$ cat src/rtl/fetch_unit_if.sv
// Fetch unit bus bundle: instruction-memory request/response, redirect and decode handoff.
interface fetch_unit_if #(
  parameter int unsigned WIDTH = 32,
  parameter int unsigned IADDR = 10
);
  logic             imem_req_valid;
  logic             imem_req_ready;
  logic [IADDR-1:0] imem_req_addr;
  logic             imem_rsp_valid;
  logic [WIDTH-1:0] imem_rsp_data;
  logic             redirect_valid;
  logic [WIDTH-1:0] redirect_pc;
  logic             dec_valid;
  logic             dec_ready;
  logic [WIDTH-1:0] dec_instr;
  logic [WIDTH-1:0] dec_pc;

  modport master (
    output imem_req_valid, imem_req_addr, dec_valid, dec_instr, dec_pc,
    input  imem_req_ready, imem_rsp_valid, imem_rsp_data, redirect_valid, redirect_pc, dec_ready
  );

  modport slave (
    input  imem_req_valid, imem_req_addr, dec_valid, dec_instr, dec_pc,
    output imem_req_ready, imem_rsp_valid, imem_rsp_data, redirect_valid, redirect_pc, dec_ready
  );
endinterface

$ cat src/rtl/fetch_unit.sv
// Decoupled instruction fetch: credit-limited pipelined imem requests, DEPTH-entry word buffer,
// redirect flush with stale-response dropping. Optional perf counters under `FETCH_PERF_EN.
module fetch_unit #(
  parameter int unsigned WIDTH = 32,
  parameter int unsigned IADDR = 10,
  parameter int unsigned DEPTH = 4
) (
  input  logic             clk,
  input  logic             reset,
  input  logic [WIDTH-1:0] init_pc,
  fetch_unit_if.master     bus,
  output logic [31:0]      perf_stall_cnt,
  output logic [31:0]      perf_redirect_cnt
);
  localparam int unsigned CW = $clog2(DEPTH + 1);
  localparam int unsigned PW = $clog2(DEPTH);

  logic [WIDTH-1:0] pc;
  logic [WIDTH-1:0] rsp_pc;
  logic [WIDTH-1:0] buf_instr [DEPTH];
  logic [WIDTH-1:0] buf_pc    [DEPTH];
  logic [PW-1:0]    rd_ptr;
  logic [PW-1:0]    wr_ptr;
  logic [CW-1:0]    count;
  logic [CW-1:0]    inflight;
  logic [CW-1:0]    drop;
  logic [CW-1:0]    inflight_next;
  logic [CW:0]      occupancy;
  logic             redirect;
  logic             req_fire;
  logic             push;
  logic             pop;

  always_comb begin
    redirect           = bus.redirect_valid;
    occupancy          = {1'b0, inflight} + {1'b0, count};
    bus.imem_req_valid = !reset && !redirect && (occupancy < (CW+1)'(DEPTH));
    bus.imem_req_addr  = pc[IADDR-1:0];
    req_fire           = bus.imem_req_valid && bus.imem_req_ready;
    push               = bus.imem_rsp_valid && (drop == '0) && !redirect;
    pop                = (count != '0) && bus.dec_ready && !redirect;
    inflight_next      = inflight + CW'(req_fire) - CW'(bus.imem_rsp_valid);
    bus.dec_valid      = (count != '0);
    bus.dec_instr      = buf_instr[rd_ptr];
    bus.dec_pc         = buf_pc[rd_ptr];
  end

  always_ff @(posedge clk) begin
    if (reset) begin
      pc       <= init_pc & ~WIDTH'(3);
      rsp_pc   <= init_pc & ~WIDTH'(3);
      rd_ptr   <= '0;
      wr_ptr   <= '0;
      count    <= '0;
      inflight <= '0;
      drop     <= '0;
    end else begin
      inflight <= inflight_next;
      if (redirect) begin
        pc     <= bus.redirect_pc & ~WIDTH'(3);
        rsp_pc <= bus.redirect_pc & ~WIDTH'(3);
        rd_ptr <= '0;
        wr_ptr <= '0;
        count  <= '0;
        // Every outstanding response is stale now, including ones an earlier redirect already doomed.
        drop   <= inflight_next;
      end else begin
        if (req_fire)
          pc <= pc + WIDTH'(4);
        if (bus.imem_rsp_valid && (drop != '0))
          drop <= drop - 1'b1;
        if (push) begin
          rsp_pc <= rsp_pc + WIDTH'(4);
          wr_ptr <= wr_ptr + 1'b1;
        end
        if (pop)
          rd_ptr <= rd_ptr + 1'b1;
        count <= count + CW'(push) - CW'(pop);
        assert (!(push && !pop && (count == CW'(DEPTH))));
      end
    end
  end

  always_ff @(posedge clk) begin
    if (!reset && push) begin
      buf_instr[wr_ptr] <= bus.imem_rsp_data;
      buf_pc[wr_ptr]    <= rsp_pc;
    end
  end

`ifdef FETCH_PERF_EN
  logic [31:0] stall_q;
  logic [31:0] redir_q;

  always_ff @(posedge clk) begin
    if (reset) begin
      stall_q <= '0;
      redir_q <= '0;
    end else begin
      if (bus.dec_ready && (count == '0) && !redirect && (stall_q != '1))
        stall_q <= stall_q + 32'd1;
      if (redirect && (redir_q != '1))
        redir_q <= redir_q + 32'd1;
    end
  end

  assign perf_stall_cnt    = stall_q;
  assign perf_redirect_cnt = redir_q;
`else
  assign perf_stall_cnt    = '0;
  assign perf_redirect_cnt = '0;
`endif

endmodule

$ cat src/flat_wrapper.sv
// flat-port wrapper written by rule: the top's interface ports become plain ports
module fetch_unit_flat 
#(
  parameter int unsigned WIDTH = 32,
  parameter int unsigned IADDR = 10,
  parameter int unsigned DEPTH = 4
)
  (clk, reset, init_pc, perf_stall_cnt, perf_redirect_cnt, bus_imem_req_valid, bus_imem_req_addr, bus_dec_valid, bus_dec_instr, bus_dec_pc, bus_imem_req_ready, bus_imem_rsp_valid, bus_imem_rsp_data, bus_redirect_valid, bus_redirect_pc, bus_dec_ready);
  fetch_unit_if #(.WIDTH(WIDTH), .IADDR(IADDR)) bus_i ();
  input  logic clk;
  input  logic reset;
  input  logic [WIDTH-1:0] init_pc;
  output logic [31:0] perf_stall_cnt;
  output logic [31:0] perf_redirect_cnt;
  output wire logic [$bits(bus_i.imem_req_valid)-1:0] bus_imem_req_valid;
  output wire logic [$bits(bus_i.imem_req_addr)-1:0] bus_imem_req_addr;
  output wire logic [$bits(bus_i.dec_valid)-1:0] bus_dec_valid;
  output wire logic [$bits(bus_i.dec_instr)-1:0] bus_dec_instr;
  output wire logic [$bits(bus_i.dec_pc)-1:0] bus_dec_pc;
  input wire logic [$bits(bus_i.imem_req_ready)-1:0] bus_imem_req_ready;
  input wire logic [$bits(bus_i.imem_rsp_valid)-1:0] bus_imem_rsp_valid;
  input wire logic [$bits(bus_i.imem_rsp_data)-1:0] bus_imem_rsp_data;
  input wire logic [$bits(bus_i.redirect_valid)-1:0] bus_redirect_valid;
  input wire logic [$bits(bus_i.redirect_pc)-1:0] bus_redirect_pc;
  input wire logic [$bits(bus_i.dec_ready)-1:0] bus_dec_ready;
  assign bus_imem_req_valid = bus_i.imem_req_valid;
  assign bus_imem_req_addr = bus_i.imem_req_addr;
  assign bus_dec_valid = bus_i.dec_valid;
  assign bus_dec_instr = bus_i.dec_instr;
  assign bus_dec_pc = bus_i.dec_pc;
  assign bus_i.imem_req_ready = bus_imem_req_ready;
  assign bus_i.imem_rsp_valid = bus_imem_rsp_valid;
  assign bus_i.imem_rsp_data = bus_imem_rsp_data;
  assign bus_i.redirect_valid = bus_redirect_valid;
  assign bus_i.redirect_pc = bus_redirect_pc;
  assign bus_i.dec_ready = bus_dec_ready;
  fetch_unit #(.WIDTH(WIDTH), .IADDR(IADDR), .DEPTH(DEPTH)) u_core (.clk(clk), .reset(reset), .init_pc(init_pc), .bus(bus_i), .perf_stall_cnt(perf_stall_cnt), .perf_redirect_cnt(perf_redirect_cnt));
endmodule
$ cat config.mk
export PLATFORM = ihp-sg13g2
export DESIGN_NAME = fetch_unit_flat
export DESIGN_NICKNAME = d
export VERILOG_FILES = /design/src/rtl/fetch_unit_if.sv /design/src/rtl/fetch_unit.sv /design/src/flat_wrapper.sv
export SDC_FILE = /design/constraint.sdc
export NUM_CORES = 1
export LEC_CHECK = 0
export BUFFER_PORTS_ARGS = -buffer_cell sg13g2_buf_1
export CAP_MARGIN = 10
export CORE_MARGIN = 17
export CORE_UTILIZATION = 40
export CTS_BUF_LIST = sg13g2_buf_2 sg13g2_buf_4 sg13g2_buf_8
export CTS_CLUSTER_DIAMETER = 40
export DETAILED_ROUTE_END_ITERATION = 7
export GPL_TIMING_DRIVEN = 0
export PLACE_DENSITY_LB_ADDON = 0.08
export RECOVER_POWER = 25
export SYNTH_ARGS = -nofsm -noshare
export SYNTH_HDL_FRONTEND = slang
export SYNTH_SLANG_ARGS = --single-unit
export TNS_END_PERCENT = 5
$ cat constraint.sdc
create_clock -name clk -period 2.6 [get_ports clk]
set_clock_uncertainty 0.1 [all_clocks]
set_input_delay 0.13 -clock clk [delete_from_list [all_inputs] [get_ports clk]]
set_output_delay 0.13 -clock clk [all_outputs]
set_load 0.05 [all_outputs]
==> reports/summary.txt, run 1 <==
CTS tree: built
Actual slew at the worst max-slew pin: 0.470 ns
Netlist cell types: 35
Final critical-path share of the clock period: 88.2%
Crit-path cells: buf_1 -> buf_1 -> buf_1 -> mux4_1 -> buf_1
Routed length on Metal3: 25,800 um
Post-route ant nets: 0
Io pins: 242
Vias in the first global route: 11,480
Detailed-route DRC error count: 0
Count leader, synth: dfrbpq_1
Unrepaired setup endpoints after global routing: false
Clk root buf: buf_8
Die Y: 291 um
# Taps: 0
Critical Path AT: 2.06 ns
Clk pin slew, worst setup/hold paths: 0.03 ns
Worst endpoint required time: 2.37 ns
Synthesized flop and latch total: 301
Synthesized instance count: 1,158
Startpoint Class: flip-flop
# Post-CTS Setup Buffers: 0
Starting Density: 40.7%
Metal2 WL: 29,300 um
Antenna cells: 0
Final Hold Violating Endpoints: 0
Max-fanout violation count: 1
Crit path max-delay cell type: buf_1
Post-Syn Area: 0.0264 sq mm
Post-route setup TNS: 0 ns
Core Box Area: 0.0649 sq mm
Area leader, netlist: dfrbpq_1
Die X: 291 um
Dominant synthesized flop cell: dfrbpq_1
Max-cap violations: 0
1st-iter DRT viols: 460
Crit-path max cell delay: 0.42 ns
GRT Total Usage: 8.64%
Fmax: 436 MHz
Leakage: 2.12 uW
Synth cell count leaders: 301 x dfrbpq_1, 223 x mux2_1, 123 x buf_1, 65 x nand2_1, 62 x mux4_1
Critical path capture point type: output pin
Most frequent CP cell: buf_1
Total congestion overflow: 0
DR pass1 iterations: 4
Period minus WS final: 2.29 ns
Crit path max fanout: 8
Sequential area share after synthesis: 55.8%
Slew headroom: 81.3%
Worst-Skew Late Latency: 0.34 ns
Setup CP Type: flip-flop to output pin
Synth warn: 1
RePlAce Congestion: 0.544
Via count: 10,458
Status: finished with violations
First-pass GRT wire length: 84,100 um
Routed length on Metal4: 987 um
Final HPWL DP: 42,600 um
Final net count: 2,010
Drt via density: 5.33
Max-slew violation count: 0
CTS Buf Count: 88
PwrDens: 403 mW/mm^2
Initial antenna violation count: 0
# resized after CTS: 0
Worst vdd rail ir drop: 7.80 mV
Synth top area cells: dfrbpq_1 56%, mux2_1 15%, mux4_1 8.9%, buf_1 3.4%, o21ai_1 1.9%
Area growth from synthesis to layout: 30.7%
Failing checks: fanout limit
H-tree depth: 4
Clk sink count: 301
CTS Buffer Depth: 3
Largest net degree at the start of global routing: 17
Hold buffer count at CTS: 61
Final Setup Violations: 0
Row count: 67
# port buffers: 167
Ratio of cells with drive above 1 in the final layout: 8.21%
Wire length per cell: 28.6 um
Die area: 0.0847 sq mm
Hold Slack: 0.0203 ns
Worst min path class: input pin to flip-flop
Syn Area/Cell: 22.8 sq um
Share of the synthesized area in the top cell type: 55.8%
Routed WL: 56,100 um
-- kinds of logic after synthesis --
group / after synthesis / share of synthesized area [%]
XOR/XNOR: 9 / 0.494
buffers and inverters: 199 / 6.15
other: 2 / 0.0549
flip-flops: 301 / 55.8
multiplexers: 290 / 24.6
AO/OA/AOI/OAI: 160 / 6.04
AND/OR/NAND/NOR: 197 / 6.82
-- metrics by stage --
| stage | worst slack (ns) | area, sq um | instances | total power (uW) | util (%) |
|---|---|---|---|---|---|
| final | 0.307 | 34500 | 1961 | 13900 | 53.2 |
| after global routing | 0.133 | 34500 | 1961 | 14400 | 53.2 |
| after CTS | 0.268 | 34600 | 1961 | 14000 | 53.3 |
| after detailed placement | 0.391 | 30800 | 1757 | 9200 | 47.4 |
| after global placement | 0.762 | 30300 | 1692 | 9160 | 46.7 |
| after floorplan | 1.04 | 29100 | 1525 | 8690 | - |
-- final timing paths --
check                                      start                             end  slack (ns)  cells past startpoint
setup reg to reg     u_core.drop[0]$_SDFFE_PP0P_  u_core.buf_pc[1][22]$_DFFE_PP_        0.37                     10
hold reg to reg   u_core.buf_pc[3][20]$_DFFE_PP_  u_core.buf_pc[3][20]$_DFFE_PP_        0.19                      2
setup / recovery                       flip-flop                  bus_dec_pc[15]        0.31                      5
hold / removal               bus_redirect_pc[13]     u_core.rsp_pc[13]$_DFFE_PP_        0.02                      3
-- layout make-up --
type	count	area (sq um)
buffer	171	1440
clock buffer	109	2570
clock inverter	34	232
fill	3506	30400
inverter	28	152
multi-input combinational	656	10000
sequential	301	14700
tie	369	2680
timing repair buffer	293	2680
-- worst max-delay path, delay by kind of cell, from the launching register on --
family	cells	cell delay (ns)
flops	1	0.17
buf+inv	4	1.17
mux	1	0.39
-- layer usage --
metal / vias to the layer above / global-route usage [%] / share of wire [%]
Metal4: 0 / 0.0403 / 1.8
Metal5: - / 0 / 0
Metal2: 4681 / 20.6 / 52
Metal1: 5623 / - / -
Metal3: 154 / 14.5 / 46
-- power by group --
part | internal [uW] | switching (uW)
Combinational | 791 | 1200
Sequential | 7020 | 189
Clock | 3120 | 1620
-- cell usage in the layout (no fill, tap or decap), types with 8 or more instances in the layout --
master and count:
nand3_1 25, nor3_1 14, nand2b_1 10, and3_1 8, nor2b_1 9, tielo 68
a21o_1 14, tiehi 301, dfrbpq_1 301, mux4_1 62, inv_1 46, buf_2 20
nor2_1 16, nand4_1 11, buf_8 116, and4_1 10, inv_2 11, nand2_1 65
and2_1 12, mux2_1 223, buf_1 374, a22oi_1 41, a21oi_1 45, o21ai_1 56
dlygate4sd3_1 61
-- registers in the layout (all words and copies together) (netlist names), 3 cells and up, named ones only --
register          flops
u_core.count          3
u_core.rsp_pc        30
u_core.buf_instr    128
u_core.buf_pc       120
u_core.pc             8
u_core.inflight       3
u_core.drop           3
No activity file was read; power rests on OpenSTA's default activity.
==> inputs of run 2 (changes only) <==
--- a/config.mk
+++ b/config.mk
@@ -14,7 +14,7 @@
 export DETAILED_ROUTE_END_ITERATION = 7
 export GPL_TIMING_DRIVEN = 0
 export PLACE_DENSITY_LB_ADDON = 0.08
-export RECOVER_POWER = 25
+export RECOVER_POWER = 50
 export SYNTH_ARGS = -nofsm -noshare
 export SYNTH_HDL_FRONTEND = slang
 export SYNTH_SLANG_ARGS = --single-unit
==> reports/summary.txt, run 2 (synthesized netlist as in run 1, its figures left out) <==
Clk pin slew, worst setup/hold paths: 0.03 ns (about the same)
Final Non-Filler Cells: 1,961 (unchanged)
Critical Path AT: 2.05 ns (about the same)
Biggest regs: u_core.buf_instr (128), u_core.buf_pc (120), u_core.rsp_pc (30)
Largest register FFs: 128 (unchanged)
R2r setup slk: 0.35 ns (-0.02 ns)
CTS Buf Count: 88 (unchanged)
Initial antenna violation count: 0 (unchanged)
Slew headroom: 81.0% (-0.25 points)
Crit Reg-Reg Startpoint: u_core.drop[0]$_SDFFE_PP0P_
Hold Path End: u_core.rsp_pc[18]$_DFFE_PP_
Crit path max fanout: 8 (unchanged)
Antenna cells: 0 (unchanged)
Clk sink count: 301 (unchanged)
Post-route ant nets: 0 (unchanged)
Area growth from synthesis to layout: 30.6% (about the same)
Starting Density: 40.7% (unchanged)
Setup CP Type: flip-flop to output pin
# port buffers: 167 (unchanged)
Final Hold Violating Endpoints: 0 (unchanged)
Startpoint Class: flip-flop
Worst vdd rail ir drop: 7.81 mV (+0.13%)
Worst-Skew Late Latency: 0.34 ns (about the same)
Worst Hold Launch: init_pc[18]
Max-cap violations: 0 (unchanged)
Failing checks: fanout limit
Core Box Area: 0.0649 sq mm (unchanged)
# resized after CTS: 0 (unchanged)
Worst min path class: input pin to flip-flop
Routed WL: 56,000 um (about the same)
# Taps: 0 (unchanged)
Vias in the first global route: 11,480 (unchanged)
Commonest cells after routing, fill and taps aside: 386 x buf_1, 301 x dfrbpq_1, 301 x tiehi, 223 x mux2_1, 116 x buf_8
Worst endpoint required time: 2.37 ns (about the same)
Status: finished with violations
Via count: 10,450 (-0.076%)
Actual slew at the worst max-slew pin: 0.476 ns (+0.00617 ns)
Critical path capture point type: output pin
Detailed-route DRC error count: 0 (unchanged)
CTS Buffer Depth: 3 (unchanged)
Clk root buf: buf_8
Max-fanout violation count: 1 (unchanged)
Io pins: 242 (unchanged)
Final critical-path share of the clock period: 87.8% (-0.41 points)
Max-slew violation count: 0 (unchanged)
Total congestion overflow: 0 (unchanged)
PwrDens: 404 mW/mm^2 (about the same)
Cells after DPL: 1,757 (unchanged)
Final Setup Violations: 0 (unchanged)
First-pass GRT wire length: 84,100 um (unchanged)
Post-route setup TNS: 0 ns (unchanged)
Hold path depth: 3 (unchanged)
Ratio of cells with drive above 1 in the final layout: 7.60% (-0.61 points)
Most flops, register: u_core.buf_instr
Final net count: 2,010 (unchanged)
Fmax: 438 MHz (+0.47%)
Drt via density: 5.33 (about the same)
RePlAce Congestion: 0.544 (unchanged)
Period minus WS final: 2.28 ns (-0.0107 ns)
CTS tree: built
Final HPWL DP: 42,600 um (unchanged)
Unrepaired setup endpoints after global routing: false
Leakage: 2.12 uW (about the same)
DR pass1 iterations: 4 (unchanged)
Row count: 67 (unchanged)
Most common cell after layout, fill and taps aside: buf_1
Die Y: 291 um (unchanged)
Largest net degree at the start of global routing: 17 (unchanged)
1st-iter DRT viols: 424 (-7.8%)
Die X: 291 um (unchanged)
H-tree depth: 4 (unchanged)
Cells on worst reg2reg path: 10 (unchanged)
FF-to-FF End: u_core.buf_pc[1][22]$_DFFE_PP_
GRT Total Usage: 8.64% (unchanged)
Die area: 0.0847 sq mm (unchanged)
Wire length per cell: 28.6 um (about the same)
[run 2: cell types whose count changed in the layout (fill, tap and decap cells not counted)]
cell,change
buf_1,+12
buf_2,-12
[run 2: area by class of cell]
cell class | count | area (sq um)
buffer | 171 | 1420
clock buffer | 109 | 2570
clock inverter | 34 | 232
fill | 3510 | 30400
inverter | 28 | 152
multi-input combinational | 656 | 10000
sequential | 301 | 14700
tie | 369 | 2680
timing repair buffer | 293 | 2680
[run 2: through the flow]
step	power, uW	util (%)	area, sq um	hold slack, ns	worst slack (ns)
2_1_floorplan	8690	-	29100	0.127	1.04
3_3_place_gp	9160	46.7	30300	0.172	0.762
3_5_place_dp	9200	47.4	30800	0.178	0.391
4_1_cts	14000	53.3	34600	0.000265	0.268
5_1_grt	14400	53.2	34500	0.00906	0.110
6_report	13900	53.2	34500	0.0231	0.318
[run 2: how the worst max path moves through the flow]
stage | endpoint | depth (start not counted)
floorplan | u_core.rsp_pc[30]$_DFFE_PP_ | 7
global placement | bus_dec_pc[15] | 4
detailed placement | u_core.buf_pc[0][28]$_DFFE_PP_ | 10
CTS | bus_dec_pc[15] | 5
global route | u_core.buf_pc[1][22]$_DFFE_PP_ | 10
finish | bus_dec_pc[15] | 5
[run 2: timing repair]
item | in CTS | in global routing
hold buffers | 61 | 0
hold endpoints to repair | 149 | 0
setup buffers | 0 | 0
[run 2: routing by layer]
layer	GRT usage (%)	vias to the layer above	wire, um
Metal2	20.6	4665	29200
Metal4	0.0403	0	1090
Metal5	0	-	0
Metal3	14.5	153	25700
Metal1	-	5632	-
[run 2: worst max-delay path: stages, from the launching register on]
cell,delay [ns]
dfrbpq_1,0.17
buf_1,0.29
buf_1,0.24
buf_1,0.42
mux4_1,0.39
buf_1,0.21
[run 2: where the power goes]
group          total (uW)  internal [uW]  switching, uW
registers            7200           7020            189
logic                1990            790           1200
clock network        4740           3120           1610
total               13900          10900           3000
==> inputs of run 3 (changes only) <==
--- a/config.mk
+++ b/config.mk
@@ -9,7 +9,6 @@
 export CAP_MARGIN = 10
 export CORE_MARGIN = 17
 export CORE_UTILIZATION = 40
-export CTS_BUF_LIST = sg13g2_buf_2 sg13g2_buf_4 sg13g2_buf_8
 export CTS_CLUSTER_DIAMETER = 40
 export DETAILED_ROUTE_END_ITERATION = 7
 export GPL_TIMING_DRIVEN = 0
==> reports/summary.txt, run 3 (synthesized netlist as in run 1, its figures left out) <==
Worst min path class: input pin to flip-flop
Total congestion overflow: 0 (unchanged)
Die area: 0.0847 sq mm (unchanged)
RePlAce Congestion: 0.544 (unchanged)
Drt via density: 5.31 (-0.35%)
Layer with the highest usage: Metal2
Die X: 291 um (unchanged)
Worst vdd rail ir drop: 7.38 mV (-5.4%)
Critical path capture point type: output pin
Worst-Skew Late Latency: 0.40 ns (+0.06 ns)
Hold Path End: u_core.rsp_pc[21]$_DFFE_PP_
Final HPWL DP: 42,600 um (unchanged)
Clk root buf: buf_8
Starting Density: 40.7% (unchanged)
Final critical-path share of the clock period: 89.7% (+1.9 points)
H-tree depth: 4 (unchanged)
Initial antenna violation count: 0 (unchanged)
Utilization after layout: 57.3% (+4.1 points)
DR pass1 iterations: 5 (+1)
Clk sink count: 301 (unchanged)
Hold Slack: 0.0241 ns (+0.00101 ns)
# port buffers: 167 (unchanged)
Worst Hold Launch: bus_redirect_pc[21]
Crit Reg-Reg Startpoint: u_core.drop[0]$_SDFFE_PP0P_
Max-cap violations: 0 (unchanged)
Slew headroom: 81.7% (+0.67 points)
Detailed-route DRC error count: 0 (unchanged)
R2r setup slk: 0.31 ns (-0.04 ns)
Post-route setup TNS: 0 ns (unchanged)
Cells on worst reg2reg path: 10 (unchanged)
Critical Path AT: 2.10 ns (+0.05 ns)
Row count: 67 (unchanged)
Worst endpoint required time: 2.37 ns (about the same)
Antenna cells: 0 (unchanged)
Die Y: 291 um (unchanged)
Ratio of cells with drive above 1 in the final layout: 7.47% (-0.13 points)
Largest register FFs: 128 (unchanged)
Fmax: 429 MHz (-2.1%)
Vias in the first global route: 11,704 (+2.0%)
Post-route ant nets: 0 (unchanged)
Routed WL: 57,500 um (+2.6%)
Period minus WS final: 2.33 ns (+0.0490 ns)
Status: finished with violations
Io pins: 242 (unchanged)
Max-fanout violation count: 1 (unchanged)
# Taps: 0 (unchanged)
Actual slew at the worst max-slew pin: 0.459 ns (-0.0167 ns)
Metal3 Resource Use GR: 14.7% (+0.24 points)
Unrepaired setup endpoints after global routing: false
Core Box Area: 0.0649 sq mm (unchanged)
Most common cell after layout, fill and taps aside: buf_1
First-pass GRT wire length: 86,000 um (+2.3%)
Grt Metal4 use: 0% (-0.040 points)
Startpoint Class: flip-flop
Most flops, register: u_core.buf_instr
Setup CP Type: flip-flop to output pin
CTS tree: built
Area growth from synthesis to layout: 40.7%
GRT Metal2 Usage: 21.3% (+0.69 points)
CTS Buf Count: 88 (unchanged)
Wire length per cell: 28.8 um (+0.94%)
Largest net degree at the start of global routing: 17 (unchanged)
Final net count: 2,043 (+1.6%)
1st-iter DRT viols: 511 (+21%)
Final Hold Violating Endpoints: 0 (unchanged)
Via count: 10,589 (+1.3%)
GRT Total Usage: 8.85% (+0.21 points)
Hold path depth: 3 (unchanged)
Final Setup Violations: 0 (unchanged)
Max-slew violation count: 0 (unchanged)
FF-to-FF End: u_core.rsp_pc[11]$_DFFE_PP_
Failing checks: fanout limit
Leakage: 2.04 uW (-4.0%)
Biggest regs: u_core.buf_instr (128), u_core.buf_pc (120), u_core.rsp_pc (30)
CTS Buffer Depth: 3 (unchanged)
Commonest cells after routing, fill and taps aside: 386 x buf_1, 301 x dfrbpq_1, 301 x tiehi, 223 x mux2_1, 98 x buf_16
PwrDens: 461 mW/mm^2 (+14%)
Crit path max fanout: 8 (unchanged)
Clk pin slew, worst setup/hold paths: 0.02 ns (about the same)
-- run 3: cell count changes in the layout (fill, tap and decap cells not counted) --
cell / change
buf_16: +97
buf_8: -96
dlygate4sd3_1: +33
inv_4: -1
-- run 3: routing by layer --
layer | routed length, um | part of all wire [%] | up-vias
Metal3 | 26200 | 46 | 139
Metal2 | 30400 | 53 | 4756
Metal1 | - | - | 5692
Metal5 | 31 | 0.054 | -
Metal4 | 901 | 1.6 | 2
-- run 3: what timing repair did --
item | CTS | global route
hold endpoints to repair | 169 | 0
setup buffers | 0 | 0
gates resized for setup | 0 | 0
hold buffers | 94 | 0
-- run 3: area by class of cell --
type	instances	area, sq um
Buffer	171	1420
Clock buffer	110	4710
Clock inverter	33	221
Fill cell	3292	27700
Inverter	28	152
Multi-Input combinational cell	656	10000
Sequential cell	301	14700
Tie cell	369	2680
Timing Repair Buffer	326	3220
-- run 3: critical path, cell delays in order, from the launching register on --
cell and delay, ns:
dfrbpq_1 0.17, buf_1 0.30, buf_1 0.24, buf_1 0.41
mux4_1 0.39, buf_1 0.21
-- run 3: worst max path at each step --
stage                           startpoint                              to  slack [ns]  cells after the start
2_1_floorplan  u_core.rsp_pc[21]$_DFFE_PP_     u_core.rsp_pc[30]$_DFFE_PP_        1.04                      7
3_3_place_gp                     flip-flop                  bus_dec_pc[15]        0.76                      4
3_5_place_dp                         reset  u_core.buf_pc[0][28]$_DFFE_PP_        0.39                     10
4_1_cts                          flip-flop                  bus_dec_pc[15]        0.19                      5
5_1_grt                          flip-flop                  bus_dec_pc[15]        0.11                      5
6_report                         flip-flop                  bus_dec_pc[15]        0.27                      5
-- run 3: stage by stage --
step / setup slack (ns) / power [uW] / instance area (sq um) / std cells
3_5_place_dp: 0.391 / 9200 / 30800 / 1757
6_report: 0.269 / 17100 / 37200 / 1994
4_1_cts: 0.194 / 17200 / 37200 / 1994
3_3_place_gp: 0.762 / 9160 / 30300 / 1692
5_1_grt: 0.105 / 17600 / 37200 / 1994
2_1_floorplan: 1.04 / 8690 / 29100 / 1525
-- run 3: power by group --
group | internal [uW] | switching [uW]
logic | 829 | 1210
clock network | 5810 | 2070
registers | 7030 | 192
